--- config.mk ---
export PLATFORM = asap7
export DESIGN_NAME = xadc_scan_avg
export DESIGN_NICKNAME = d
export VERILOG_FILES = /design/src/rtl/xadc_pkg.sv /design/src/rtl/xadc_drp_master.sv /design/src/rtl/xadc_scan_avg.sv
export SDC_FILE = /design/constraint.sdc
export NUM_CORES = 1
export LEC_CHECK = 0
export BUFFER_PORTS_ARGS = -buffer_cell BUFx3_ASAP7_75t_R
export CORE_MARGIN = 1
export CORE_UTILIZATION = 45
export CORNER = TC
export CTS_BUF_LIST = BUFx2_ASAP7_75t_R BUFx4_ASAP7_75t_R BUFx8_ASAP7_75t_R
export DETAILED_ROUTE_END_ITERATION = 12
export GPL_ROUTABILITY_DRIVEN = 1
export PLACE_DENSITY = 0.66
export SETUP_SLACK_MARGIN = 30.0
export SYNTH_ARGS = -nofsm -noshare
export SYNTH_HDL_FRONTEND = slang
export SYNTH_HIERARCHICAL = 1
export SYNTH_MINIMUM_KEEP_SIZE = 0
export SYNTH_SLANG_ARGS = --single-unit
--- constraint.sdc ---
# times in ps, capacitances in fF
create_clock -name clk200 -period 700 [get_ports clk200]
set_clock_uncertainty 20 [all_clocks]
set_input_delay 140 -clock clk200 [delete_from_list [all_inputs] [get_ports clk200]]
set_output_delay 140 -clock clk200 [all_outputs]
set_load 5 [all_outputs]
--- src/rtl/xadc_pkg.sv ---
// Shared constants for the XADC scan/average block: channel map, DRP register
// addresses, Config1 sequencer mode and the scan state encoding.
package xadc_pkg;

  localparam logic [6:0] ADDR_CFG0       = 7'h40;
  localparam logic [6:0] ADDR_CFG1       = 7'h41;
  // Config1 SEQ[3:0] value selecting single-channel mode
  localparam logic [3:0] CFG1_SEQ_SINGLE = 4'b0011;

  typedef struct packed {
    logic [4:0] addr;  // XADC channel / data register address
    logic [3:0] mux;   // external analog mux code
  } ch_entry_t;

  // Logical channel i -> auxiliary input VAUX[i], external mux position i
  localparam ch_entry_t CH_TABLE [16] = '{
    '{addr: 5'h10, mux: 4'd0},  '{addr: 5'h11, mux: 4'd1},
    '{addr: 5'h12, mux: 4'd2},  '{addr: 5'h13, mux: 4'd3},
    '{addr: 5'h14, mux: 4'd4},  '{addr: 5'h15, mux: 4'd5},
    '{addr: 5'h16, mux: 4'd6},  '{addr: 5'h17, mux: 4'd7},
    '{addr: 5'h18, mux: 4'd8},  '{addr: 5'h19, mux: 4'd9},
    '{addr: 5'h1A, mux: 4'd10}, '{addr: 5'h1B, mux: 4'd11},
    '{addr: 5'h1C, mux: 4'd12}, '{addr: 5'h1D, mux: 4'd13},
    '{addr: 5'h1E, mux: 4'd14}, '{addr: 5'h1F, mux: 4'd15}
  };

  typedef enum logic [3:0] {
    IDLE, CFG1_RD, CFG1_WR, SEL_CH, CFG0_RD, CFG0_WR,
    SETTLE, CONV, WAIT_EOC, RD_DATA, EMIT, DONE
  } state_t;

endpackage

--- src/rtl/xadc_drp_master.sv ---
// Single-outstanding DRP transaction engine: one-cycle den strobe, then waits
// for drdy or gives up after DRP_TMO cycles.
module xadc_drp_master #(
  parameter int unsigned DRP_TMO = 255
) (
  input  logic        clk200,
  input  logic        rst,
  input  logic        req,
  input  logic        we,
  input  logic [6:0]  addr,
  input  logic [15:0] wdata,
  output logic        done,
  output logic [15:0] rdata,
  output logic        timeout,
  output logic        den,
  output logic        dwe,
  output logic [6:0]  daddr,
  output logic [15:0] di,
  input  logic        drdy,
  input  logic [15:0] do_out
);

  localparam int unsigned TW = (DRP_TMO > 1) ? $clog2(DRP_TMO + 1) : 1;

  logic          waiting;
  logic [TW-1:0] tmo_cnt;

  // Issue strobe, then track drdy / timeout for the one outstanding access
  always_ff @(posedge clk200) begin
    if (rst) begin
      waiting <= 1'b0;
      tmo_cnt <= '0;
      den     <= 1'b0;
      dwe     <= 1'b0;
      daddr   <= '0;
      di      <= '0;
      done    <= 1'b0;
      rdata   <= '0;
      timeout <= 1'b0;
    end else begin
      den     <= 1'b0;
      dwe     <= 1'b0;
      daddr   <= '0;
      di      <= '0;
      done    <= 1'b0;
      timeout <= 1'b0;
      if (!waiting) begin
        if (req) begin
          den     <= 1'b1;
          dwe     <= we;
          daddr   <= addr;
          di      <= we ? wdata : '0;
          waiting <= 1'b1;
          tmo_cnt <= '0;
        end
      end else if (drdy) begin
        done    <= 1'b1;
        rdata   <= do_out;
        waiting <= 1'b0;
      end else if (tmo_cnt == TW'(DRP_TMO - 1)) begin
        timeout <= 1'b1;
        waiting <= 1'b0;
      end else begin
        tmo_cnt <= tmo_cnt + 1'b1;
      end
    end
  end

endmodule

--- src/rtl/xadc_scan_avg.sv ---
// Scans the enabled logical channels through the XADC in single-channel mode,
// averaging 2^AVG_LOG2 conversions per channel and emitting one result each.
module xadc_scan_avg
  import xadc_pkg::*;
#(
  parameter int unsigned N_CH       = 8,
  parameter int unsigned AVG_LOG2   = 2,
  parameter int unsigned SETTLE_CYC = 64,
  parameter int unsigned DRP_TMO    = 255
) (
  input  logic            clk200,
  input  logic            rst,
  input  logic            start,
  input  logic [N_CH-1:0] ch_mask,
  input  logic            busy_xadc,
  input  logic            eoc,
  input  logic [4:0]      channel,
  input  logic            drdy,
  input  logic [15:0]     do_out,
  output logic [6:0]      daddr,
  output logic            den,
  output logic            dwe,
  output logic [15:0]     di,
  output logic            convst,
  output logic [3:0]      mux_select,
  output logic            res_valid,
  output logic [3:0]      res_ch,
  output logic [11:0]     res_data,
  output logic            busy,
  output logic            done,
  output logic            err
);

  localparam int unsigned ACC_W = 12 + AVG_LOG2;
  localparam int unsigned SW    = (SETTLE_CYC > 1) ? $clog2(SETTLE_CYC + 1) : 1;
  localparam logic [4:0]  LAST_SAMP = 5'((1 << AVG_LOG2) - 1);

  state_t            state, nstate;
  logic              start_d, start_rise;
  logic [N_CH-1:0]   pend_mask, sel_oh;
  logic [3:0]        sel_idx, ch_idx;
  logic              sel_found;
  logic              first_done;
  logic [15:0]       cfg_data;
  logic [ACC_W-1:0]  acc;
  logic [4:0]        samp_cnt;
  logic [SW-1:0]     settle_cnt;
  logic              drp_pending;
  logic [4:0]        cur_addr;

  logic              drp_req, drp_we, drp_done, drp_timeout;
  logic [6:0]        drp_addr;
  logic [15:0]       drp_wdata, drp_rdata;

  assign start_rise = start & ~start_d;
  assign cur_addr   = CH_TABLE[ch_idx].addr;

  xadc_drp_master #(.DRP_TMO(DRP_TMO)) u_drp (
    .clk200  (clk200),
    .rst     (rst),
    .req     (drp_req),
    .we      (drp_we),
    .addr    (drp_addr),
    .wdata   (drp_wdata),
    .done    (drp_done),
    .rdata   (drp_rdata),
    .timeout (drp_timeout),
    .den     (den),
    .dwe     (dwe),
    .daddr   (daddr),
    .di      (di),
    .drdy    (drdy),
    .do_out  (do_out)
  );

  // Lowest pending channel, so disabled channels cost no cycles
  always_comb begin
    sel_idx   = '0;
    sel_oh    = '0;
    sel_found = 1'b0;
    for (int unsigned i = 0; i < N_CH; i++) begin
      if (pend_mask[i] && !sel_found) begin
        sel_idx   = 4'(i);
        sel_oh[i] = 1'b1;
        sel_found = 1'b1;
      end
    end
  end

  // State register
  always_ff @(posedge clk200) begin
    if (rst) state <= IDLE;
    else     state <= nstate;
  end

  // Next-state logic; any DRP timeout aborts straight to DONE
  always_comb begin
    nstate = state;
    case (state)
      IDLE:     if (start_rise)
                  nstate = (ch_mask == '0) ? DONE : (first_done ? SEL_CH : CFG1_RD);
      CFG1_RD:  if (drp_timeout) nstate = DONE; else if (drp_done) nstate = CFG1_WR;
      CFG1_WR:  if (drp_timeout) nstate = DONE; else if (drp_done) nstate = SEL_CH;
      SEL_CH:   nstate = CFG0_RD;
      CFG0_RD:  if (drp_timeout) nstate = DONE; else if (drp_done) nstate = CFG0_WR;
      CFG0_WR:  if (drp_timeout) nstate = DONE; else if (drp_done) nstate = SETTLE;
      SETTLE:   if (!busy_xadc && settle_cnt == SW'(SETTLE_CYC - 1)) nstate = CONV;
      CONV:     if (!busy_xadc) nstate = WAIT_EOC;
      WAIT_EOC: if (eoc) nstate = (channel == cur_addr) ? RD_DATA : CONV;
      RD_DATA:  if (drp_timeout) nstate = DONE;
                else if (drp_done) nstate = (samp_cnt == LAST_SAMP) ? EMIT : CONV;
      EMIT:     nstate = (pend_mask != '0) ? SEL_CH : DONE;
      DONE:     nstate = IDLE;
      default:  nstate = IDLE;
    endcase
  end

  // Output decode; DRP requests are gated so each state issues exactly one
  always_comb begin
    drp_req   = 1'b0;
    drp_we    = 1'b0;
    drp_addr  = '0;
    drp_wdata = '0;
    convst    = 1'b0;
    res_valid = 1'b0;
    res_ch    = '0;
    res_data  = '0;
    done      = 1'b0;
    busy      = (state != IDLE);
    case (state)
      CFG1_RD: begin
        drp_req  = !drp_pending;
        drp_addr = ADDR_CFG1;
      end
      CFG1_WR: begin
        drp_req   = !drp_pending;
        drp_we    = 1'b1;
        drp_addr  = ADDR_CFG1;
        drp_wdata = {CFG1_SEQ_SINGLE, cfg_data[11:0]};
      end
      CFG0_RD: begin
        drp_req  = !drp_pending;
        drp_addr = ADDR_CFG0;
      end
      CFG0_WR: begin
        drp_req   = !drp_pending;
        drp_we    = 1'b1;
        drp_addr  = ADDR_CFG0;
        drp_wdata = {cfg_data[15:5], cur_addr};
      end
      CONV:    convst = !busy_xadc;
      RD_DATA: begin
        drp_req  = !drp_pending;
        drp_addr = {2'b00, cur_addr};
      end
      EMIT: begin
        res_valid = 1'b1;
        res_ch    = ch_idx;
        res_data  = acc[AVG_LOG2 +: 12];
      end
      DONE:    done = 1'b1;
      default: ;
    endcase
  end

  // Scan datapath: channel bookkeeping, register shadows, settle and averaging
  always_ff @(posedge clk200) begin
    if (rst) begin
      start_d     <= 1'b0;
      pend_mask   <= '0;
      ch_idx      <= '0;
      first_done  <= 1'b0;
      cfg_data    <= '0;
      acc         <= '0;
      samp_cnt    <= '0;
      settle_cnt  <= '0;
      drp_pending <= 1'b0;
      mux_select  <= '0;
      err         <= 1'b0;
    end else begin
      start_d <= start;
      if (drp_req)                         drp_pending <= 1'b1;
      else if (drp_done || drp_timeout)    drp_pending <= 1'b0;
      if (drp_timeout) err <= 1'b1;
      case (state)
        IDLE: begin
          acc      <= '0;
          samp_cnt <= '0;
          if (start_rise) pend_mask <= ch_mask;
        end
        CFG1_RD, CFG0_RD: if (drp_done) cfg_data <= drp_rdata;
        CFG1_WR: if (drp_done) first_done <= 1'b1;
        SEL_CH: begin
          ch_idx    <= sel_idx;
          pend_mask <= pend_mask & ~sel_oh;
        end
        CFG0_WR: if (drp_done) begin
          mux_select <= CH_TABLE[ch_idx].mux;
          settle_cnt <= '0;
        end
        // Settling must be uninterrupted: XADC activity restarts the count
        SETTLE: settle_cnt <= busy_xadc ? '0 : settle_cnt + 1'b1;
        RD_DATA: if (drp_done) begin
          acc      <= acc + ACC_W'(drp_rdata[15:4]);
          samp_cnt <= samp_cnt + 1'b1;
        end
        EMIT: begin
          acc      <= '0;
          samp_cnt <= '0;
        end
        default: ;
      endcase
    end
  end

endmodule

== Word level (Yosys, flattened, before mapping) ==
Memories as Yosys holds them, arrays and structs flattened.
Index checks and enable logic that the tools add are counted.

* Register bits: 118
* Bits in latches: 0
* Bits in writable memories: 0
* Bits in read-only memories: 144
* Input port bits: 35
* Output and inout port bits: 50
* Memories: 1

* Add/subtract/negate cells: 4
* Multiply operators: 0
* Div/mod/pow operators: 0
* Magnitude comparators: 1
* Equal/unequal tests: 28
* Shift-type cells: 0
* Mux-type cells: 73
* Bitwise operators: 8
* Reductions and logical operators: 47

{| class="wikitable"
|+ Memory list
! name !! words !! bits a word !! read ports !! clocked after memory_dff !! write ports !! line !! RTL
|-
| (name not given) || 16 || 9 || 1 || 0 || 0 || xadc_scan_avg.sv:198 || <nowiki>mux_select <= CH_TABLE[ch_idx].mux;</nowiki>
|}

{| class="wikitable"
|+ Operators by type and width
! operator !! number
|-
| 4-bit 2-to-1 mux || 25
|-
| 4-bit one-hot mux with 11 select lines || 1
|-
| 8-bit 2-to-1 mux || 5
|-
| 16-bit one-hot mux with 2 select lines || 1
|-
| 1-bit 2-to-1 mux || 28
|-
| 14-bit one-hot mux with 2 select lines || 1
|-
| 7-bit one-hot mux with 3 select lines || 1
|-
| 9-bit 2-to-1 mux || 2
|-
| 4-bit by 3-bit equality test with 1-bit output (second input constant) || 4
|-
| 4-bit equality test (second input constant) || 4
|-
| 8-bit one-hot mux with 2 select lines || 1
|-
| 3-bit by 1-bit inequality test with 1-bit output (second input constant) || 5
|-
| 14-bit by 12-bit adder with 14-bit output || 1
|-
| 14-bit 2-to-1 mux || 1
|-
| 7-bit 2-to-1 mux || 2
|-
| 7-bit one-hot mux with 2 select lines || 1
|-
| 2-bit AND reduction || 7
|-
| 2-bit OR reduction || 7
|-
| 12-bit 2-to-1 mux || 1
|-
| 2-bit inequality test (second input constant) || 6
|-
| 5-bit one-hot mux with 2 select lines || 1
|-
| 2-bit nonzero test || 5
|-
| 1-bit logical NOT || 9
|-
| 9-bit AND reduction || 1
|-
| 28 further kinds || 41
|}

== Logic depth before layout (Yosys ltp) ==
Gate-level depths: netlist (run 1).

* Depth in word-level cells: 25
* Gate-level depth with buffers: 10

== Modules after synthesis ==
The synthesis (run 1) kept the hierarchy.

{| class="wikitable"
|+ Modules (own cells, without submodules)
! module !! instances !! cells each !! area an instance (um^2) !! seq. area each (um^2)
|-
| xadc_scan_avg || 1 || 532 || 65.377 || 18.662
|-
| xadc_drp_master || 1 || 217 || 28.300 || 15.163
|}

== Worst setup path before layout (run 1) ==
OpenSTA, ideal clock, no wires.

* Kind: register to output
* From: reg state[1]
* To: out res_ch[0]
* Arrival: 217.6 ps
* Slack: 322.4 ps
* Cell stages (with the launch flop): 7
* Cells stage by stage: DFFHQNx1 -> BUFx6f -> INVx1 -> BUFx8 -> AND2x2 -> BUFx2 -> AND3x1

* Word-level cells in the longest chain between the ends: 2

{| class="wikitable"
|+ RTL lines
! item !! line !! RTL
|-
| start: declaration || xadc_scan_avg.sv:38 || <nowiki>state_t state, nstate;</nowiki>
|-
| start signal: assignment || xadc_scan_avg.sv:93 || <nowiki>else state <= nstate;</nowiki>
|-
| 4-bit equality test || xadc_scan_avg.sv:130 || <nowiki>case (state)</nowiki>
|-
| 4-bit 2-to-1 mux || xadc_scan_avg.sv:130 ||
|-
| end: declaration || xadc_scan_avg.sv:27 || <nowiki>output logic [3:0] res_ch,</nowiki>
|}

No other way between the ends.

== Worst setup path after layout (run 1) ==
* From: reg state[1]
* To: out res_data[9]

* Word-level cells in the longest chain between the ends: 2

{| class="wikitable"
|+ RTL lines
! item !! line !! RTL
|-
| 4-bit equality test || xadc_scan_avg.sv:130 ||
|-
| 12-bit 2-to-1 mux || xadc_scan_avg.sv:130 ||
|-
| end: declaration || xadc_scan_avg.sv:28 || <nowiki>output logic [11:0] res_data,</nowiki>
|}

No other way between the ends.

==> results.md, run 1 <==
- The clock passes through at most 2 buffers.
- In this run the mean area of a mapped cell was around 0.13 um^2.
- The area enclosed by the die boundary is around 270 um^2.
- Clock-pin slew was measured on the worst setup and hold paths at between 15 and 20 ps.
- The number of search-and-repair iterations in the first detailed-routing pass is 4.
- The worst path uses about 83% of the clock period.
- Compared with the post-synthesis result, the final layout area differs by 11.9%.
- Adding up every negative setup slack in the final design gives 0 ps.
- The pin slew with the least headroom to its limit is 167 ps.
- The multi-input combinational cells in the finished layout cover a total of 51.6 um^2.
- The cell type contributing the most total cell area after synthesis is DFFHQNx1_ASAP7_75t_R.
- The final period demand of the worst path is ~580 ps.
- The number of levels the H-tree was split into is 4.
- In this run the count of I/O pins placed on the die edge is between 80 and 90.
- The largest net degree at the start of global routing is 33.
- The fraction of the core area covered by cells at the end of the flow is just over 50%.
- The number of hold buffers added after CTS was 0.
- The placeable core region is 206 um^2.
- The tool flagged a number of max-cap violations equal to 0.
- Summed over all layers, the global routing overflow is 0.
- The post-place instance area is 101 um^2.
- The fraction of power spent switching nets is 37.3%.
- In this run the horizontal extent of the chip is roughly 16 um.
- After technology mapping, the gate count stands at 749.
- In the final layout, flip-flops and latches occupy 33.8 um^2.
- The total via count in the routed design is about 6800.
- The analysis attributes to net switching a power of 0.000252 W.
- The final-layout fill cell count is slightly above 1000.
- The post-synthesis compound-gate area fraction is around a quarter.
- The sequential share of the synthesized area is a little over a third.
- The start-to-end type of the worst setup path is reg -> out.
- The worst endpoint data arrival time is approximately 420 ps.
- Data on the critical path is required at its endpoint by about 540 ps.
- The post-CTS repair timing setup buffer count is 0.
- The sort of element at the end of the critical path is an output pin.
- The number of global-route vias before repair is ~6300.
- For this run, design rule violations remaining after detail routing come to 0.
- The count of antenna-violating nets left after detailed routing is 0.
- The area share of the largest cell type after synthesis is a little over a third.
- Derived from the worst setup path, the maximum achievable clock frequency is 1.71 GHz.
- The post-DP HPWL is roughly 1.4 mm.
- The vertical die dimension is about 16 um.
- The combined area of all synthesized cells is roughly 94 um^2.
- The initial utilization of the core area, before any placement, comes to between 40% and 50%.
- The internal power of the cells totals around 0.00042 W.
- The final instance area is 105 um^2.
- In this run the worst hold path is classified as reg -> reg.
- Clock tree synthesis found a total of ~120 sinks.
- The final wirelength is roughly 1.9 mm.
- Summing the areas of all xor and xnor instances in the mapped netlist gives roughly 3.3% of the synthesized area.
- The net count of the finished layout is around 850.
- After floorplanning, the core was divided into between 50 and 60 placement rows.
- The congestion estimate from routability-driven global placement came to between 0.5 and 0.6.
- Setup repair after global routing left no endpoint under its margin.
- For this block, the initial DRC count from the detailed router was between 100 and 150.
- Of the total synthesized cell area, the portion taken by full adders, half adders and majority gates is 0.498%.
- The synthesized design contains between 100 and 150 register bits.
- The count of endpoints failing hold in the final timing report is 0.
- The remaining max-slew budget at the tightest pin is between 40% and 50%.
- At the later pin of the worst-skew pair, clock insertion delay measures around 79 ps.
- The fraction of the mapped netlist area in simple logic gates is 26.6%.
- STA classifies the critical path startpoint as a flip-flop.
- The root cell of the clock tree is BUFx4_ASAP7_75t_R.
- In this run the static leakage power is between 100 and 150 nW.
- The slack of the worst reg-to-reg path is 228 ps.
- The CTS tree is built.
- The share of power burned in registers is a little under two fifths.
- The worst-case IR drop observed on VDD is 1.87 mV.
- The global-route usage over all layers is 8.79%.
- Yosys printed 33 warnings.
- Setup violations remaining at the end of the flow were counted as 0.
- The global-route wire length before repair is around 3 mm.
- The clock buffer count from CTS is 17.
- Per report_power, the combinational group accounts for a little over a third of the total.
- The run finished with clean final reports.
- The dominant combinational cell family by area after synthesis is simple AND/OR/NAND/NOR gates.
- Along the worst path, the maximum fanout reaches 19.
- Yosys attributes the largest share of cell area to DFFHQNx1_ASAP7_75t_R, OA211x2_ASAP7_75t_R, AND3x1_ASAP7_75t_R.
- The number of vias per cell is around 7.3.
- The clock network fraction of total power is about a quarter.
- The final max-slew violation count is 0.
- The unique cell type count in the Yosys netlist is 49.
- In this run, post-CTS repair resized a total of 0 instances.
- Dividing the detail-routed wire length by the instance count gives ~2 um.
- The fraction of final layout cells sized beyond drive strength 1 is 34.4%.
- The power density of the placed cells is 6440 nW/um^2.
- The count of inserted antenna diode cells is 0.
- In this run the tool buffered the top-level ports with 82 buffer cells.
-- synth_stat cells, drive strengths merged --
| library cell | number |
|---|---|
| AO221 | 4 |
| XNOR2 | 13 |
| OAI22 | 4 |
| OA211 | 53 |
| OA21 | 25 |
| MAJ | 2 |
| AOI22 | 1 |
| AND4 | 6 |
| AND2 | 38 |
| FA | 1 |
| NAND2 | 56 |
| AO21 | 49 |
| NOR2 | 31 |
| AND5 | 4 |
| OR2 | 13 |
| OR4 | 16 |
| OR3 | 25 |
| OAI21 | 12 |
| AOI221 | 2 |
| AND3 | 69 |
| OA222 | 1 |
| OA31 | 6 |
| DFFHQN | 116 |
| NAND3 | 3 |
| AO31 | 2 |
| INV | 104 |
| AO211 | 2 |
| OR5 | 3 |
| TIELO | 1 |
| AOI211 | 7 |
| AO22 | 3 |
| AO32 | 5 |
| BUF | 42 |
| XOR2 | 6 |
| AOI21 | 20 |
| NOR3 | 4 |
-- power by group through the flow --
stage               sequential [W]  clock, W  combinational (W)
global placement          0.000259         0           0.000240
finish                    0.000253  0.000180           0.000243
floorplan                 0.000247         0           0.000237
CTS                       0.000252  0.000181           0.000242
detailed placement        0.000259         0           0.000241
global route              0.000254  0.000188           0.000254
-- routing by layer --
metal | track usage, % | share of wire, % | routed length (um)
M2 | 20.5 | 40 | 770
M5 | 2.41 | 2.6 | 50
M4 | 2.78 | 8.8 | 170
M6 | 0 | 0 | 0
M7 | 0 | 0 | 0
M3 | 17.3 | 48 | 930
-- critical path: stages, from the launching register on --
cell,delay (ps)
DFFHQNx1_ASAP7_75t_R,112
INVx1_ASAP7_75t_R,73
AND2x2_ASAP7_75t_R,61
NAND2x1_ASAP7_75t_R,47
NOR2x1_ASAP7_75t_R,19
BUFx3_ASAP7_75t_R,28
-- placed cells by master, fill, tap and decap left out, types with 6 or more instances in the layout --
cell type / instances
AOI21x1_ASAP7_75t_R: 20
OA211x2_ASAP7_75t_R: 53
INVx1_ASAP7_75t_R: 104
OA21x2_ASAP7_75t_R: 25
OA31x2_ASAP7_75t_R: 6
AND2x2_ASAP7_75t_R: 36
AND3x1_ASAP7_75t_R: 67
OR3x1_ASAP7_75t_R: 25
AO21x1_ASAP7_75t_R: 47
BUFx8_ASAP7_75t_R: 16
DFFHQNx1_ASAP7_75t_R: 116
NOR2x1_ASAP7_75t_R: 31
AOI211x1_ASAP7_75t_R: 7
OR2x2_ASAP7_75t_R: 12
OAI21x1_ASAP7_75t_R: 12
NAND2x1_ASAP7_75t_R: 54
OR4x1_ASAP7_75t_R: 16
BUFx3_ASAP7_75t_R: 84
XNOR2x2_ASAP7_75t_R: 13
-- logic make-up after synthesis --
logic type | count (synthesis)
other | 1
AOI/OAI and AO/OA | 196
adders and majority gates | 3
xor gates and xnor gates | 19
DFF | 116
buffers and inverters | 146
and+or+nand+nor | 268
-- through the flow --
| stage | power [W] | hold slack [ps] | worst slack [ps] | std cells |
|---|---|---|---|---|
| 3_5_place_dp | 0.000500 | 34.3 | 207 | 900 |
| 2_1_floorplan | 0.000484 | 31.0 | 322 | 752 |
| 4_1_cts | 0.000676 | 34.9 | 121 | 932 |
| 6_report | 0.000675 | 35.6 | 117 | 932 |
| 5_1_grt | 0.000696 | 37.6 | 97.2 | 932 |
| 3_3_place_gp | 0.000499 | 34.5 | 212 | 900 |
-- worst paths after layout --
kind,from,depth (start not counted),to
max reg2reg,state[2],8,u_drp/daddr[6]
max,state[1],5,res_data[9]
min,first_done,1,first_done
min reg2reg,first_done,1,first_done
-- flip-flops by register name (all words and copies together), names as in the netlist --
name and count:
acc 14, cfg_data 16, ch_idx 3, drp_pending 1
err 1, first_done 1, mux_select 3, pend_mask 8
samp_cnt 5, settle_cnt 7, start_d 1, state 4
u_drp/daddr 7, u_drp/den 1, u_drp/di 16, u_drp/done 1
u_drp/dwe 1, u_drp/rdata 16, u_drp/timeout 1, u_drp/tmo_cnt 8
u_drp/waiting 1
-- layout make-up --
cell class	instances	area share, %
inverters	104	4.34
repair buffers	84	7.01
flip-flops and latches	116	32.3
tie cells	4	0.167
clock buffers	17	2.77
well taps	106	2.95
multi-input cells	486	49.2
clock inverters	15	1.27
No activity file was read; power rests on OpenSTA's default activity.
==> run 2, diff against run 1 <==
--- a/config.mk
+++ b/config.mk
@@ -12,7 +12,7 @@
 export CTS_BUF_LIST = BUFx2_ASAP7_75t_R BUFx4_ASAP7_75t_R BUFx8_ASAP7_75t_R
 export DETAILED_ROUTE_END_ITERATION = 12
 export GPL_ROUTABILITY_DRIVEN = 1
-export PLACE_DENSITY = 0.66
+export PLACE_DENSITY = 0.68
 export SETUP_SLACK_MARGIN = 30.0
 export SYNTH_ARGS = -nofsm -noshare
 export SYNTH_HDL_FRONTEND = slang
==> constraint.sdc (replaced) <==
# times in ps, capacitances in fF
create_clock -name clk200 -period 535 [get_ports clk200]
set_clock_uncertainty 20 [all_clocks]
set_input_delay 107 -clock clk200 [delete_from_list [all_inputs] [get_ports clk200]]
set_output_delay 107 -clock clk200 [all_outputs]
set_load 5 [all_outputs]
==> results.md, run 2 (synthesis gave the netlist of run 1 again) <==
- The register area is 33.8 um^2 (about the same).
- The most common cell after layout, fill and taps aside is DFFHQNx1_ASAP7_75t_R.
- The count of antenna-violating nets left after detailed routing is 0 (unchanged).
- The type of origin of the critical path is a flip-flop.
- The worst endpoint data arrival time is 351 ps (-73 ps).
- The total via count in the routed design came to 6792 (+0.12%).
- The buffering stage count on the worst path with inverters included is 2 (unchanged).
- The number of top-level pins came to 85 (unchanged).
- The number of clock sinks seen by CTS is 116 (unchanged).
- The placeable core region came to 206 um^2 (unchanged).
- The remaining max-slew budget at the tightest pin is 51.5% (+3.6 points).
- Derived from the worst setup path, the maximum achievable clock frequency is about 2.1 GHz.
- The library cells used most frequently in the layout, excluding fill and tap cells, are DFFHQNx1_ASAP7_75t_R, INVx1_ASAP7_75t_R, BUFx3_ASAP7_75t_R.
- The post-DP HPWL came to 1.45 mm (+3.8%).
- The total grt overflow is 0 (unchanged).
- Relative to the synthesized area, the layout overhead comes to 12.2%.
- The clock buffer count from CTS is 17 (unchanged).
- The clock transition at the register clock pins on the worst setup and hold paths after CTS is 15 ps (about the same).
- The area enclosed by the die boundary is 270 um^2 (unchanged).
- The number of search-and-repair iterations in the first detailed-routing pass is 4 (unchanged).
- The worst voltage drop across the vdd grid came to 2.18 mV (+16%).
- The pin slew with the least headroom to its limit was 155 ps (-11.4 ps).
- The number of nets at the end of the flow came to 853 (+0.47%).
- The number of cells in the finished layout apart from fillers is 935 (+0.32%).
- The vertical die dimension was 16.4 um (unchanged).
- The number of placed instances with taps included is 904 (+0.44%).
- The number of levels the H-tree was split into is 4 (unchanged).
- The post-route worst hold slack is 29.9 ps (-5.70 ps).
- The weighted congestion reported at the end of routability-driven placement was 0.574 (+1.6%).
- The flow ran to the end, and the final reports show no timing, DRC or antenna violations.
- The signal on the critical path passes through INVx1, AND2x2, NAND2x1, NOR2x1, BUFx3.
- The start-to-end type of the worst setup path is reg -> out.
- The final-layout fill cell count is 1063 (+2.9%).
- The CTS tree is built.
- In the finished design, the share of the clock period the worst path needs comes to 89.3%.
- The final max-slew violation count is 0 (unchanged).
- The master of the slowest instance on the critical path is DFFHQNx2_ASAP7_75t_R.
- The max-cap check violation count is 0 (unchanged).
- The power density of the placed cells was 8370 nW/um^2 (+30%).
- The number of global-route vias before repair is 6409 (+1.2%).
- The fraction of final layout cells sized beyond drive strength 1 was 34.9% (+0.48 points).
- The global-route wire length before repair came to 3.09 mm (+1.5%).
- The count of input and output buffers is 82 (unchanged).
- The class of the worst hold path is in -> reg.
- The post-detailed-route DRC marker count was 0 (unchanged).
- The global-route usage over all layers is 8.97% (+0.17 points).
- The aggregate negative setup slack is 0 ps (unchanged).
- The leakage component of the power was 102 nW (+0.40%).
- The largest registers in the layout are cfg_data (16), u_drp/di (16), u_drp/rdata (16).
- The worst-path maximum fanout is 18 (-1).
- The footprint of the multi-input gates is 51.6 um^2 (unchanged).
- The maximum single-stage delay on the critical path was 91 ps (-21 ps).
- The kind of cell with the highest combined delay on the critical path is simple AND/OR/NAND/NOR gates.
- The cell sitting at the root of the clock tree is a BUFx4_ASAP7_75t_R.
- The width of the chip is 16.4 um (unchanged).
- The number of vias per cell is 7.26 (-0.20%).
- The maximum number of buffers from clock root to sink is 2 (unchanged).
- The count of endpoints failing setup in the final report is 0 (unchanged).
- The total number of placement rows was 53 (unchanged).
- The worst-skew pair later-pin latency is 77 ps (about the same).
- The worst path in the final design needs a cycle of 478 ps, including I/O delays and setup.
- Setup repair after global routing left no endpoint under its margin.
- The starting utilization of the core area was 45.6% (unchanged).
- The count of endpoints failing hold in the final timing report is 0 (unchanged).
- The routed wire length per instance came to 2.08 um (+1.0%).
- The final wirelength was 1.95 mm (+1.4%).
- The required time of the worst setup path was 408 ps (-132 ps).
- The detailed router's first-iteration violation count was 80 (-44%).
- The sort of element at the end of the critical path is an output pin.
- The count of inserted antenna diode cells is 0 (unchanged).
- The largest net degree at the start of global routing was 33 (unchanged).
- The post-CTS repair timing setup buffer count is 0 (unchanged).
run 2: final timing paths:
check | start | end | slack (ps) | cells past startpoint
setup / recovery | state[3] | res_data[0] | 57 | 5
hold / removal | ch_mask[6] | pend_mask[6] | 30 | 3
setup reg to reg | state[0] | u_drp/daddr[4] | 104 | 8
hold reg to reg | first_done | first_done | 33 | 1
run 2: through the flow:
| step | util (%) | setup slack, ps | cell area (um^2) | total power (W) |
|---|---|---|---|---|
| 3_3_place_gp | 49.1 | 117 | 101 | 0.000654 |
| 2_1_floorplan | - | 170 | 93.8 | 0.000633 |
| 6_report | 51.1 | 57.4 | 105 | 0.000880 |
| 3_5_place_dp | 49.1 | 107 | 101 | 0.000657 |
| 4_1_cts | 51.1 | 41.6 | 105 | 0.000883 |
| 5_1_grt | 51.1 | 40.2 | 105 | 0.000910 |
run 2: tightest hold or removal path, cell delays in order:
cell and delay, ps:
BUFx3_ASAP7_75t_R 15, AOI22x1_ASAP7_75t_R 9, NOR2x1_ASAP7_75t_R 9
run 2: where the power goes:
part | internal [W] | switching, W | total (W)
registers | 0.000302 | 0.0000216 | 0.000324
clock network | 0.000128 | 0.000102 | 0.000230
logic | 0.000136 | 0.000190 | 0.000326
total | 0.000566 | 0.000314 | 0.000880
run 2: metal layers:
metal / GRT usage, % / wire, um / up-vias / part of all wire (%)
M3: 18.0 / 955 / 410 / 49
M5: 2.28 / 50 / 0 / 2.6
M2: 20.4 / 769 / 3622 / 39
M7: 0 / 0 / - / 0
M6: 0 / 0 / 0 / 0
M1: - / - / 2704 / -
M4: 2.91 / 172 / 56 / 8.8
run 2: repair_timing:
item | 4_1_cts | 5_1_grt
endpoints found under the hold margin | 0 | 0
gates cloned | 0 | 0
gates resized for setup | 1 | 1
hold buffers | 0 | 0
setup endpoints to repair | 4 | 5
run 2: area by class of cell:
cell class	count	area share [%]
Multi-Input combinational cell	486	49.1
Tie cell	4	0.166
Inverter	104	4.34
Tap cell	106	2.94
Timing Repair Buffer	88	7.32
Clock buffer	22	3.30
Sequential cell	116	32.2
Clock inverter	9	0.638
